<file path="config.mk">
export PLATFORM = ihp-sg13g2
export DESIGN_NAME = uart_rx
export DESIGN_NICKNAME = d
export VERILOG_FILES = /design/src/rtl/uart_rx.sv
export SDC_FILE = /design/constraint.sdc
export NUM_CORES = 1
export LEC_CHECK = 0
export BUFFER_PORTS_ARGS = -buffer_cell sg13g2_buf_4
export CORE_ASPECT_RATIO = 1.1
export CORE_UTILIZATION = 32
export CTS_BUF_LIST = sg13g2_buf_4 sg13g2_buf_8
export DETAILED_ROUTE_END_ITERATION = 10
export SLEW_MARGIN = 5
export SYNTH_ARGS = -nofsm -noshare
export SYNTH_HDL_FRONTEND = slang
export SYNTH_SLANG_ARGS = --single-unit
</file>
<file path="constraint.sdc">
create_clock -name clk_t -period 1.11 [get_ports clk_t]
set_input_delay 0.0555 -clock clk_t [delete_from_list [all_inputs] [get_ports clk_t]]
set_output_delay 0.0555 -clock clk_t [all_outputs]
set_load 0.02 [all_outputs]
</file>
<file path="src/rtl/uart_rx.sv">
// rtl/uart_rx.sv - oversampling UART receiver (8 data bits, even parity, 1 stop); optional rx synchronizer via UART_RX_SYNC_EN
module uart_rx #(
  parameter int OVERSAMPLE = 16,
  parameter int CNT_W      = $clog2(OVERSAMPLE)
) (
  input  logic       clk_t,
  input  logic       srst,
  input  logic       rx,
  output logic [7:0] data_out,
  output logic       valid,
  output logic       parity_err,
  output logic       frame_err,
  output logic       busy
);

  typedef enum logic [2:0] {
    IDLE,
    START,
    DATA,
    PARITY,
    STOP,
    BREAK
  } state_t;

  // Mid-start-bit and full-bit sample points of the sample counter
  localparam logic [CNT_W-1:0] HALF = CNT_W'(OVERSAMPLE / 2 - 1);
  localparam logic [CNT_W-1:0] FULL = CNT_W'(OVERSAMPLE - 1);

  state_t           state;
  logic [CNT_W-1:0] cnt;
  logic [2:0]       bit_idx;
  logic [7:0]       shreg;
  logic             par_bit;
  logic             rx_s;

`ifdef UART_RX_SYNC_EN
  logic [1:0] sync;

  // Two-flop synchronizer; resets to the idle line level so reset never looks like a start bit
  always_ff @(posedge clk_t) begin
    if (srst) begin
      sync <= 2'b11;
    end else begin
      sync <= {sync[0], rx};
    end
  end

  assign rx_s = sync[1];
`else
  assign rx_s = rx;
`endif

  // Receive FSM: start qualification, mid-bit sampling, and registered result/flag outputs
  always_ff @(posedge clk_t) begin
    if (srst) begin
      state      <= IDLE;
      cnt        <= '0;
      bit_idx    <= '0;
      shreg      <= '0;
      par_bit    <= 1'b0;
      data_out   <= 8'h00;
      valid      <= 1'b0;
      parity_err <= 1'b0;
      frame_err  <= 1'b0;
      busy       <= 1'b0;
    end else begin
      valid <= 1'b0;
      case (state)
        IDLE: begin
          if (!rx_s) begin
            state <= START;
            cnt   <= '0;
            busy  <= 1'b1;
          end
        end

        START: begin
          if (cnt == HALF) begin
            cnt <= '0;
            if (rx_s) begin
              // Glitch shorter than half a bit: not a real start bit
              state <= IDLE;
              busy  <= 1'b0;
            end else begin
              state   <= DATA;
              bit_idx <= '0;
            end
          end else begin
            cnt <= cnt + 1'b1;
          end
        end

        DATA: begin
          if (cnt == FULL) begin
            cnt     <= '0;
            shreg   <= {rx_s, shreg[7:1]};
            bit_idx <= bit_idx + 1'b1;
            if (bit_idx == 3'd7) begin
              state <= PARITY;
            end
          end else begin
            cnt <= cnt + 1'b1;
          end
        end

        PARITY: begin
          if (cnt == FULL) begin
            cnt     <= '0;
            par_bit <= rx_s;
            state   <= STOP;
          end else begin
            cnt <= cnt + 1'b1;
          end
        end

        STOP: begin
          if (cnt == FULL) begin
            cnt        <= '0;
            data_out   <= shreg;
            parity_err <= (^shreg) ^ par_bit;
            frame_err  <= ~rx_s;
            valid      <= 1'b1;
            if (rx_s) begin
              // Leaving at mid-stop leaves half a bit to catch a back-to-back start edge
              state <= IDLE;
              busy  <= 1'b0;
            end else begin
              state <= BREAK;
            end
          end else begin
            cnt <= cnt + 1'b1;
          end
        end

        BREAK: begin
          // A line held low must return high before another start can be seen
          if (rx_s) begin
            state <= IDLE;
            busy  <= 1'b0;
          end
        end

        default: begin
          state <= IDLE;
          cnt   <= '0;
          busy  <= 1'b0;
        end
      endcase
    end
  end

endmodule

</file>
Yosys cells after proc, flatten, opt, wreduce, memory -nomap -nowiden --
Index checks and enable logic that the tools add are counted. Widths: inputs -> output; s select.
Storage, ports and cells: register bits 31, bits of input ports 3, output and inout bits 12
Operators by class: $add $sub $neg 2, equality and inequality tests 16, muxes and demuxes 24, bitwise gates (word level) 5, reduce and logical (&&, ||, !) cells 13
Operators with widths (count):
- $mux 3 | 11
- $pmux 3 s6 | 1
- $ne 2x2->1 const B | 8
- $pmux 4 s4 | 1
- $mux 4 | 3
- $eq 3x3->1 const B | 3
- $reduce_and 2->1 | 4
- $reduce_and 4->1 | 2
- $reduce_xor 8->1 | 1
- $reduce_and 7->1 | 1
- $eq 3x2->1 const B | 2
- $pmux 3 s2 | 1
- $mux 1 | 5
- $pmux 1 s5 | 1
- $add 4x1->4 const B | 1
- $eq 4x3->1 const B | 1
- $eq 4x4->1 const B | 1
- $not 1->1 | 4
- $reduce_or 2->1 | 2
- $add 3x1->3 const B | 1
- $eq 3x1->1 const B | 1
- $logic_not 3->1 | 1
- $reduce_or 3->1 | 1
- $mux 2 | 1
- 2 further kinds | 2

Logic depth before layout (Yosys ltp) --
Gate-level depths: netlist (run 1).
word-level depth 4, gate-level depth with buffers 6, depth with buffers taken out 5

Worst setup path before layout (run 1) --
OpenSTA, ideal clock, no wires.
path type register to register, from register cnt[0], to register state[2], setup time 0.126 ns, arrival time 0.877 ns, required time 0.984 ns, slack 0.107 ns, cell stages (with the launch flop) 6, path buffers 0, cells stage by stage dfrbpq_1 nand3_1 o21ai_1 and3_2 and4_1 nor3_1
Between the ends: longest elaborated chain between the ends 3, elaborated cells between the ends (all ways) 7, those cells by class eq/ne (6); reduce/logical (1)
Ends and longest elaborated chain:
- from (decl) | RTL line 30 | logic [CNT_W-1:0] cnt;
- from (signal assigned) | RTL line 89 | cnt <= cnt + 1'b1;
- from (signal assigned) | RTL line 102 | cnt <= cnt + 1'b1;
- from (signal assigned) | RTL line 112 | cnt <= cnt + 1'b1;
- $eq 4x4->1 or $eq 4x3->1 (tied branches)
- $ne 2x2->1 (no source line)
- $reduce_and 7->1 (no source line) (*)
- to (signal assigned) | RTL line 99 | state <= PARITY;
- to (signal assigned) | RTL line 110 | state <= STOP;
- to (signal assigned) | RTL line 125 | state <= IDLE;
- to (decl) | RTL line 29 | state_t state;
Mark *: on every way between the ends. The rest lies on a longest branch, timed or not. A chain may end at the register's enable or synchronous reset.

Worst setup path in the final report (run 1) --
from register cnt[3], to register bit_idx[1]
Between the ends: longest elaborated chain between the ends 3, elaborated cells between the ends (all ways) 5, those cells by class eq/ne (4); reduce/logical (1)
Ends and longest elaborated chain:
- $eq 4x4->1 or $eq 4x3->1 (tied branches) | RTL line 94, 78
- $ne 2x2->1 (no source line)
- $reduce_and 4->1 (no source line) (*)
- to (signal assigned) | RTL line 97 | bit_idx <= bit_idx + 1'b1;
- to (decl) | RTL line 31 | logic [2:0] bit_idx;
Marks and branches as above.

==> flow_summary_export.csv, run 1 <==
group,metric,value,unit
yosys,synth.largest_area_cell,"dfrbpq_1",
power_and_ir_drop,p_leak,0.348,uW
yosys,ys_types,32,
worst_setup_path,path_class,"register to register",
layout,syn_to_final_growth,22.8,%
floorplan,die_h,138,um
layout,fin_cells,267,
yosys,syn_avg_cell_area,15.7,sq um
timing,hold_viol,0,
timing,final.period_utilization,94.7,%
floorplan,num_rows,26,
worst_setup_path,crit_slowest_cell,"dfrbpq_2",
worst_setup_path,cp-start-kind,"register",
timing,drv_fanout,0,
place,hpwl,3760,um
route,drt-total-wl,5140,um
power_and_ir_drop,max-vdd-ir-drop,3.65,mV
timing,tns,0,ns
global_routing,grt_usage,4.41,%
layout,multi_input_area,0.00141,sq mm
worst_setup_path,critPathMaxStageDelay,0.20,ns
worst_setup_path,arrival,1.15,ns
layout,diodes,0,
place,gp_congestion,0.436,
clock_network,clkSinkCount,31,
route,num_vias,1442,
place,dp_cells,251,
route,wl_per_cell,19.2,um
global_routing,grt_max_degree,9,
route,via_per_inst,5.40,
timing,worst_pin_slew,0.184,ns
clock_network,cts_buffers,9,
worst_setup_path,cp_max_fo,5,
worst_setup_path,crit_path_end_kind,"register",
clock_network,clkLatencyLatePin,0.23,ns
clock_network,htreeDepth,3,
min_path,hold_path.class,"input port to register",
yosys,synth_seq_area_share,49.5,%
clock_network,cts_hold_buf,0,
route,wirelength_metal2,2910,um
clock_network,clkTransAtPathRegs,0.04,ns
route,route.metal4.wl,31,um
timing,max_freq,951,MHz
floorplan,dieWidth,128,um
yosys,synth_area,0.00307,sq mm
power_and_ir_drop,powerDensity,644,mW/mm^2
power_and_ir_drop,finalPower,2430,uW
worst_setup_path,crit_family,"simple AND/OR/NAND/NOR gates",
clock_network,clock_path_buffers,2,
floorplan,num_tap_cells,0,
clock_network,cts_tree,"done",
layout,drive_gt1_share,16.5,%
global_routing,grt_pass1_vias,1487,
route,drc,0,
global_routing,grt_pass1_wl,8540,um
flow_run,maxCapViolations,0,
outcome,outcome,"complete, no violations",
yosys,synth_common_cells,"nand2_1, dfrbpq_1, a21oi_1",
worst_setup_path,path_buf_inv,1,
route,first_pass_iters,4,
yosys,synth-seq-cells,31,
yosys,ys.warnings.count,1,
layout,postLayoutCoreUtil,41.2,%
floorplan,core,0.00915,sq mm
layout,nets,271,
timing,slew_headroom,92.7,%
route,route.metal3.wl,2200,um
layout,fill_cells,599,
yosys,synth_area_leaders,"dfrbpq_1, a21oi_1, nand2_1",
timing,finalMaxSlewViolations,0,
floorplan,ios,15,
timing,hold_slack,0.0767,ns
floorplan,start_util,33.5,%
timing,fin_crit,1.05,ns
clock_network,cts_root_buffer,"buf_4",
route,detail-route-antenna-nets,0,
yosys,synth_top_area_share,49.5,%
timing,finalSetupViolCount,0,
layout,regArea,0.00153,sq mm
yosys,syn_inst,196,
yosys,ys.flop_type,"dfrbpq_1",
global_routing,grt_overflow,0,
worst_setup_path,critPathRequiredTime,1.21,ns
route,first_iter_violations,63,
yosys,synth.most_common_cell,"nand2_1",
global_routing,grt_antenna_before_repair,0,
floorplan,die-area,0.0177,sq mm
timing,finalClockSkew,0.00772,ns
place,io_buffer_count,14,
worst_setup_path,crit_chain,"buf_1 > nor2_1 > a22oi_1 > nor4_2 > a21oi_1 > nor3_2",
==> area by class of cell <==
cell class | instances | share of cell area [%]
flip-flops and latches | 31 | 40.5
multi-input cells | 148 | 37.5
repair buffers | 42 | 11.7
tie cells | 31 | 5.97
clock buffers | 9 | 3.46
inverters | 5 | 0.770
clock inverters | 1 | 0.144
==> path summary, 6_finish.rpt <==
path              slack [ns]          to        from  cells past startpoint
setup / recovery        0.06  bit_idx[1]      cnt[3]                      6
hold / removal          0.08  parity_err        srst                      3
setup reg to reg        0.06  bit_idx[1]      cnt[3]                      6
hold reg to reg         0.29  bit_idx[2]  bit_idx[2]                      2
==> where the power goes <==
part / internal, uW / switching (uW)
clock network: 298 / 275
registers: 1560 / 25.3
logic: 111 / 157
total: 1970 / 458
==> what timing repair did <==
action                                  in CTS  in global routing
resized for setup                            0                 10
hold endpoints to repair                     0                  0
endpoints found under the setup margin       0                 26
setup buffers                                0                  6
==> placed cells by master (no fill, tap or decap), types with 2 or more instances in the layout <==
cell | Yosys | routed
nor4_2 | 2 | 2
nand2b_1 | 12 | 12
nand3_1 | 6 | 6
inv_1 | 4 | 5
buf_4 | 2 | 24
nor3_1 | 5 | 4
or3_1 | 2 | 2
nand3b_1 | 2 | 2
nor4_1 | 3 | 3
nand2_1 | 33 | 33
a21oi_1 | 29 | 28
buf_1 | 4 | 20
buf_2 | 4 | 6
nor2_1 | 15 | 15
dfrbpq_2 | 0 | 4
xnor2_1 | 8 | 8
tiehi | 1 | 31
nor2b_1 | 10 | 9
a22oi_1 | 3 | 3
o21ai_1 | 8 | 8
dfrbpq_1 | 31 | 27
nor3_2 | 1 | 2
==> sequential cells by signal (all words and copies together), names as in the netlist <==
signal	count
bit_idx	3
busy	1
cnt	4
data_out	8
frame_err	1
par_bit	1
parity_err	1
shreg	8
state	3
valid	1
==> kinds of logic after synthesis <==
family / after synthesis / synth area share, %
xor gates and xnor gates: 9 / 4.26
muxes: 1 / 0.591
AOI/OAI and AO/OA: 42 / 12.9
DFF: 31 / 49.5
other: 1 / 0.236
and+or+nand+nor: 96 / 27.8
buffers and inverters: 16 / 4.79
==> through the flow <==
stage          area [sq um]  setup WS (ns)
4_1_cts                3680         0.0162
3_5_place_dp           3540         0.0307
6_report               3770         0.0587
5_1_grt                3770        -0.0272
2_1_floorplan          3290          0.107
3_3_place_gp           3540         0.0547
==> routing by layer <==
metal	part of all wire (%)	GRT usage (%)
Metal5	0	0
Metal4	0.60	0
Metal3	43	6.44
Metal2	57	11.7
==> worst register-to-register path, delay by kind of cell, from the launching register on <==
family	cells	stage delay, ns
simple gates	3	0.39
flops	1	0.20
buf+inv	1	0.09
compound gates	2	0.23
(Power assumes the default switching activity.)
==> run 2, diff against run 1 <==
--- a/config.mk
+++ b/config.mk
@@ -6,11 +6,12 @@
 export NUM_CORES = 1
 export LEC_CHECK = 0
 export BUFFER_PORTS_ARGS = -buffer_cell sg13g2_buf_4
-export CORE_ASPECT_RATIO = 1.1
+export CORE_ASPECT_RATIO = 1.2
 export CORE_UTILIZATION = 32
 export CTS_BUF_LIST = sg13g2_buf_4 sg13g2_buf_8
 export DETAILED_ROUTE_END_ITERATION = 10
-export SLEW_MARGIN = 5
+export PLACE_DENSITY_LB_ADDON = 0.2
+export SLEW_MARGIN = 0
 export SYNTH_ARGS = -nofsm -noshare
 export SYNTH_HDL_FRONTEND = slang
 export SYNTH_SLANG_ARGS = --single-unit
==> flow_summary_export.csv, run 2 (synthesis gave the netlist of run 1 again) <==
group,metric,value,unit
layout,reg.largest.list,"data_out x8, shreg x8, cnt x4",
min_path,hold_depth,2,
power_and_ir_drop,clkPwrFrac,22.8,%
power_and_ir_drop,powerDensity,619,mW/mm^2
route,drc,0,
route,via_per_inst,5.31,
worst_setup_path,path_buf_inv,1,
worst_setup_path,crit_path_end_kind,"register",
global_routing,grt_pass1_wl,8120,um
worst_setup_path,crit_chain,"buf_1 > xor2_1 > o21ai_1 > and3_2 > and4_1 > nor3_2",
clock_network,clkSinkCount,31,
worst_setup_path,crit_family,"simple AND/OR/NAND/NOR gates",
timing,worst_pin_slew,0.195,ns
worst_setup_path,critPathRequiredTime,1.22,ns
layout,regArea,0.00152,sq mm
worst_setup_path,path_class,"register to register",
layout,postLayoutCoreUtil,41.6,%
power_and_ir_drop,p_leak,0.355,uW
route,num_vias,1450,
clock_network,htreeDepth,3,
worst_setup_path,critPathMaxStageDelay,0.19,ns
worst_setup_path,cp_max_fo,6,
layout,fill_cells,608,
power_and_ir_drop,switchingPower,450,uW
layout,syn_to_final_growth,27.4,%
layout,drive_gt1_share,20.5,%
timing,final.period_utilization,96.1,%
floorplan,die-area,0.0177,sq mm
place,place_ws,0.0323,ns
route,first_pass_iters,4,
timing,hold_viol,0,
global_routing,grt_antenna_before_repair,0,
layout,diodes,0,
clock_network,cts_hold_buf,0,
power_and_ir_drop,seqPwrFrac,65.3,%
route,first_iter_violations,88,
timing,fin_ws,0.0437,ns
clock_network,cts_tree,"done",
route,drt-total-wl,5350,um
min_path,hold_path.class,"input port to register",
route,wl_per_cell,19.6,um
layout,layout_common_cells,"tiehi, nand2_1, dfrbpq_1",
timing,rsz0062_at_grt,"yes",
global_routing,grt_usage,4.32,%
timing,slew_headroom,92.2,%
min_path,holdPathEnd,"state[2]",
floorplan,die_h,142,um
flow_run,maxCapViolations,0,
clock_network,clkLatencyLatePin,0.22,ns
global_routing,grt_overflow,0,
clock_network,clock_path_buffers,2,
worst_setup_path,crit_slowest_cell,"dfrbpq_2",
power_and_ir_drop,combPwrFrac,11.9,%
timing,finalMaxSlewViolations,0,
floorplan,core,0.00940,sq mm
worst_setup_path,cp-start-kind,"register",
timing,finalClockSkew,0.00451,ns
clock_network,clkTransAtPathRegs,0.04,ns
place,gp_congestion,0.436,
power_and_ir_drop,max-vdd-ir-drop,9.94,mV
place,io_buffer_count,14,
outcome,outcome,"complete, no violations",
worst_setup_path,r2r_cells,6,
timing,fin_crit,1.07,ns
place,hpwl,4080,um
timing,drv_fanout,0,
layout,nets,277,
worst_setup_path,rrSetupSlack,0.04,ns
route,detail-route-antenna-nets,0,
timing,finalSetupViolCount,0,
layout,multi_input_area,0.00147,sq mm
min_path,hp-start,"srst",
floorplan,ios,15,
floorplan,num_tap_cells,0,
timing,max_freq,938,MHz
worst_setup_path,rr_startpoint,"cnt[3]",
clock_network,cts_root_buffer,"buf_4",
clock_network,cts_buffers,9,
global_routing,grt_pass1_vias,1334,
worst_setup_path,arrival,1.18,ns
power_and_ir_drop,cell_internal_pwr,1970,uW
floorplan,start_util,32.7,%
global_routing,grt_max_degree,9,
worst_setup_path,r2r-end,"state[2]",
floorplan,num_rows,28,
power_and_ir_drop,sw_frac_of_total,18.6,%
layout,final_common_cell,"tiehi",
floorplan,dieWidth,124,um
## run 2: cell types whose count changed in the layout (fill, tap and decap cells not counted), sizes merged
cell | previous run | this run
buf | 51 | 57
## run 2: layout make-up
class	instances	area share, %
sequential	31	39.0
multi-input combinational	148	37.6
timing repair buffer	48	13.4
tie	31	5.75
clock buffer	9	3.34
inverter	5	0.742
clock inverter	1	0.139
## run 2: metal layers
layer | GRT usage (%) | wire length, um | vias to the layer above
Metal1 | - | - | 812
Metal2 | 12.2 | 3240 | 616
Metal3 | 5.90 | 2000 | 22
Metal4 | 0.137 | 109 | 0
Metal5 | 0 | 0 | -
## run 2: repair_timing
action | in CTS | in global routing
setup endpoints to repair | 0 | 20
gates resized for setup | 0 | 24
setup buffers | 0 | 6
## run 2: worst max path at each step
| stage | end | cells past startpoint | slack [ns] | from |
|---|---|---|---|---|
| after floorplan | state[2] | 5 | 0.11 | cnt[0] |
| after global routing | shreg[1] | 6 | -0.05 | cnt[3] |
| after global placement | state[2] | 6 | 0.04 | cnt[3] |
| final | state[2] | 6 | 0.04 | cnt[3] |
| after detailed placement | state[2] | 6 | 0.03 | cnt[1] |
| after CTS | state[2] | 6 | 0.02 | cnt[1] |
## run 2: power by group through the flow
stage               clock network (uW)  logic (uW)  registers, uW
floorplan                            0         195           1590
global placement                     0         268           1600
detailed placement                   0         269           1600
CTS                                574         271           1580
global route                       615         318           1590
finish                             552         289           1580
## run 2: stage by stage
stage          std cells  total power (uW)  hold slack, ns  TNS [ns]  instance area, sq um
3_3_place_gp         257              1860           0.243         0                  3590
3_5_place_dp         257              1870           0.242         0                  3590
5_1_grt              273              2520         0.00580    -0.248                  3910
2_1_floorplan        226              1790           0.120         0                  3290
4_1_cts              267              2420         0.00363         0                  3720
6_report             273              2420          0.0155         0                  3910
==> run 3, diff against run 2 <==
--- a/config.mk
+++ b/config.mk
@@ -5,7 +5,7 @@
 export SDC_FILE = /design/constraint.sdc
 export NUM_CORES = 1
 export LEC_CHECK = 0
-export BUFFER_PORTS_ARGS = -buffer_cell sg13g2_buf_4
+export BUFFER_PORTS_ARGS = -buffer_cell sg13g2_buf_2
 export CORE_ASPECT_RATIO = 1.2
 export CORE_UTILIZATION = 32
 export CTS_BUF_LIST = sg13g2_buf_4 sg13g2_buf_8
==> flow_summary_export.csv, run 3 (synthesis gave the netlist of run 1 again) <==
group,metric,value,unit
worst_setup_path,crit_path_end_kind,"register",
timing,max_freq,982,MHz
global_routing,grt_overflow,0,
route,detail-route-antenna-nets,0,
worst_setup_path,arrival,1.12,ns
timing,rsz0062_at_grt,"yes",
timing,fin_crit,1.02,ns
timing,slew_headroom,92.9,%
place,hpwl,4020,um
floorplan,dieWidth,124,um
route,first_iter_violations,122,
power_and_ir_drop,finalPower,2420,uW
route,drc,0,
timing,finalSetupViolCount,0,
route,route.metal3.wl,2070,um
layout,nets,270,
timing,worst_pin_slew,0.179,ns
worst_setup_path,critPathRequiredTime,1.21,ns
layout,fill_cells,635,
layout,diodes,0,
layout,regArea,0.00153,sq mm
global_routing,grt_antenna_before_repair,0,
place,io_buffer_count,14,
route,via_per_inst,5.50,
layout,multi_input_area,0.00140,sq mm
worst_setup_path,path_class,"register to register",
place,gp_congestion,0.436,
power_and_ir_drop,p_leak,0.361,uW
layout,layout_common_cells,"nand2_1, tiehi, a21oi_1",
clock_network,htreeDepth,3,
route,wirelength_metal2,2980,um
outcome,outcome,"complete, no violations",
timing,finalMaxSlewViolations,0,
global_routing,grt_pass1_vias,1482,
clock_network,cts_buffers,9,
timing,tns,0,ns
worst_setup_path,cp-start-kind,"register",
timing,hold_viol,0,
floorplan,num_rows,28,
clock_network,clkTransAtPathRegs,0.04,ns
timing,drv_fanout,0,
floorplan,die-area,0.0177,sq mm
worst_setup_path,cp_max_fo,4,
floorplan,die_h,142,um
clock_network,clkSinkCount,31,
global_routing,grt_usage,4.46,%
clock_network,clock_path_buffers,2,
layout,syn_to_final_growth,20.4,%
clock_network,cts_tree,"done",
route,num_vias,1462,
floorplan,num_tap_cells,0,
floorplan,start_util,32.7,%
min_path,hold_path.class,"input port to register",
clock_network,clkLatencyLatePin,0.22,ns
layout,reg.largest.list,"data_out x8, shreg x8, cnt x4",
timing,finalClockSkew,0.00883,ns
power_and_ir_drop,max-vdd-ir-drop,4.30,mV
global_routing,grt_max_degree,9,
route,drt-total-wl,5240,um
power_and_ir_drop,powerDensity,655,mW/mm^2
floorplan,core,0.00940,sq mm
flow_run,maxCapViolations,0,
floorplan,ios,15,
clock_network,cts_root_buffer,"buf_4",
timing,final.period_utilization,91.7,%
layout,final_common_cell,"nand2_1",
worst_setup_path,crit_chain,"buf_1 > nor2_1 > a22oi_1 > nor4_2 > a21oi_1 > nor3_1",
route,route.metal4.wl,194,um
global_routing,grt_pass1_wl,8580,um
worst_setup_path,crit_slowest_cell,"dfrbpq_2",
worst_setup_path,critPathMaxStageDelay,0.20,ns
layout,drive_gt1_share,17.3,%
route,first_pass_iters,4,
route,wl_per_cell,19.7,um
run 3: layout make-up:
cell class / instances / share of cell area (%)
flip-flops and latches: 31 / 41.4
multi-input cells: 148 / 38.0
repair buffers: 41 / 10.1
tie cells: 31 / 6.08
clock buffers: 9 / 3.53
inverters: 5 / 0.785
clock inverters: 1 / 0.147
run 3: critical path, delay by kind of cell, from the launching register on:
| kind | cells | cell delay (ns) |
|---|---|---|
| AND/OR/NAND/NOR | 3 | 0.36 |
| AO/OA/AOI/OAI | 2 | 0.23 |
| flip-flops | 1 | 0.20 |
| buffers and inverters | 1 | 0.11 |
run 3: layer usage:
layer	GRT usage [%]	up-vias	share of wire (%)
Metal3	6.18	33	39
Metal4	0	0	3.7
Metal1	-	804	-
Metal2	12.6	625	57
Metal5	0	-	0
run 3: power by group:
part / internal (uW) / switching [uW]
clock network: 299 / 269
logic: 108 / 159
registers: 1560 / 25.6
total: 1970 / 453
run 3: path summary, 6_finish.rpt:
| path | startpoint | end | slack [ns] | cells past startpoint |
|---|---|---|---|---|
| worst min-delay path | rx | state[1] | 0.15 | 4 |
| worst max-delay path | cnt[3] | bit_idx[1] | 0.09 | 6 |
| worst min register to register | bit_idx[2] | bit_idx[2] | 0.29 | 2 |
| worst max register to register | cnt[3] | bit_idx[1] | 0.09 | 6 |
run 3: stage by stage:
stage / area (sq um) / cells / util, % / hold slack, ns / setup WS (ns)
floorplan: 3290 / 226 / - / 0.120 / 0.107
global placement: 3470 / 252 / 37.0 / 0.237 / 0.0383
detailed placement: 3470 / 252 / 37.0 / 0.239 / 0.0116
CTS: 3630 / 263 / 38.6 / 0.130 / 0.0261
global route: 3700 / 266 / 39.3 / 0.128 / -0.00944
finish: 3700 / 266 / 39.3 / 0.146 / 0.0917
run 3: timing repair:
item	in CTS	in global routing
pin swaps	0	1
endpoints found under the setup margin	5	26
setup buffers	0	3
resized for setup	1	13
hold buffers	1	0
hold endpoints to repair	1	0
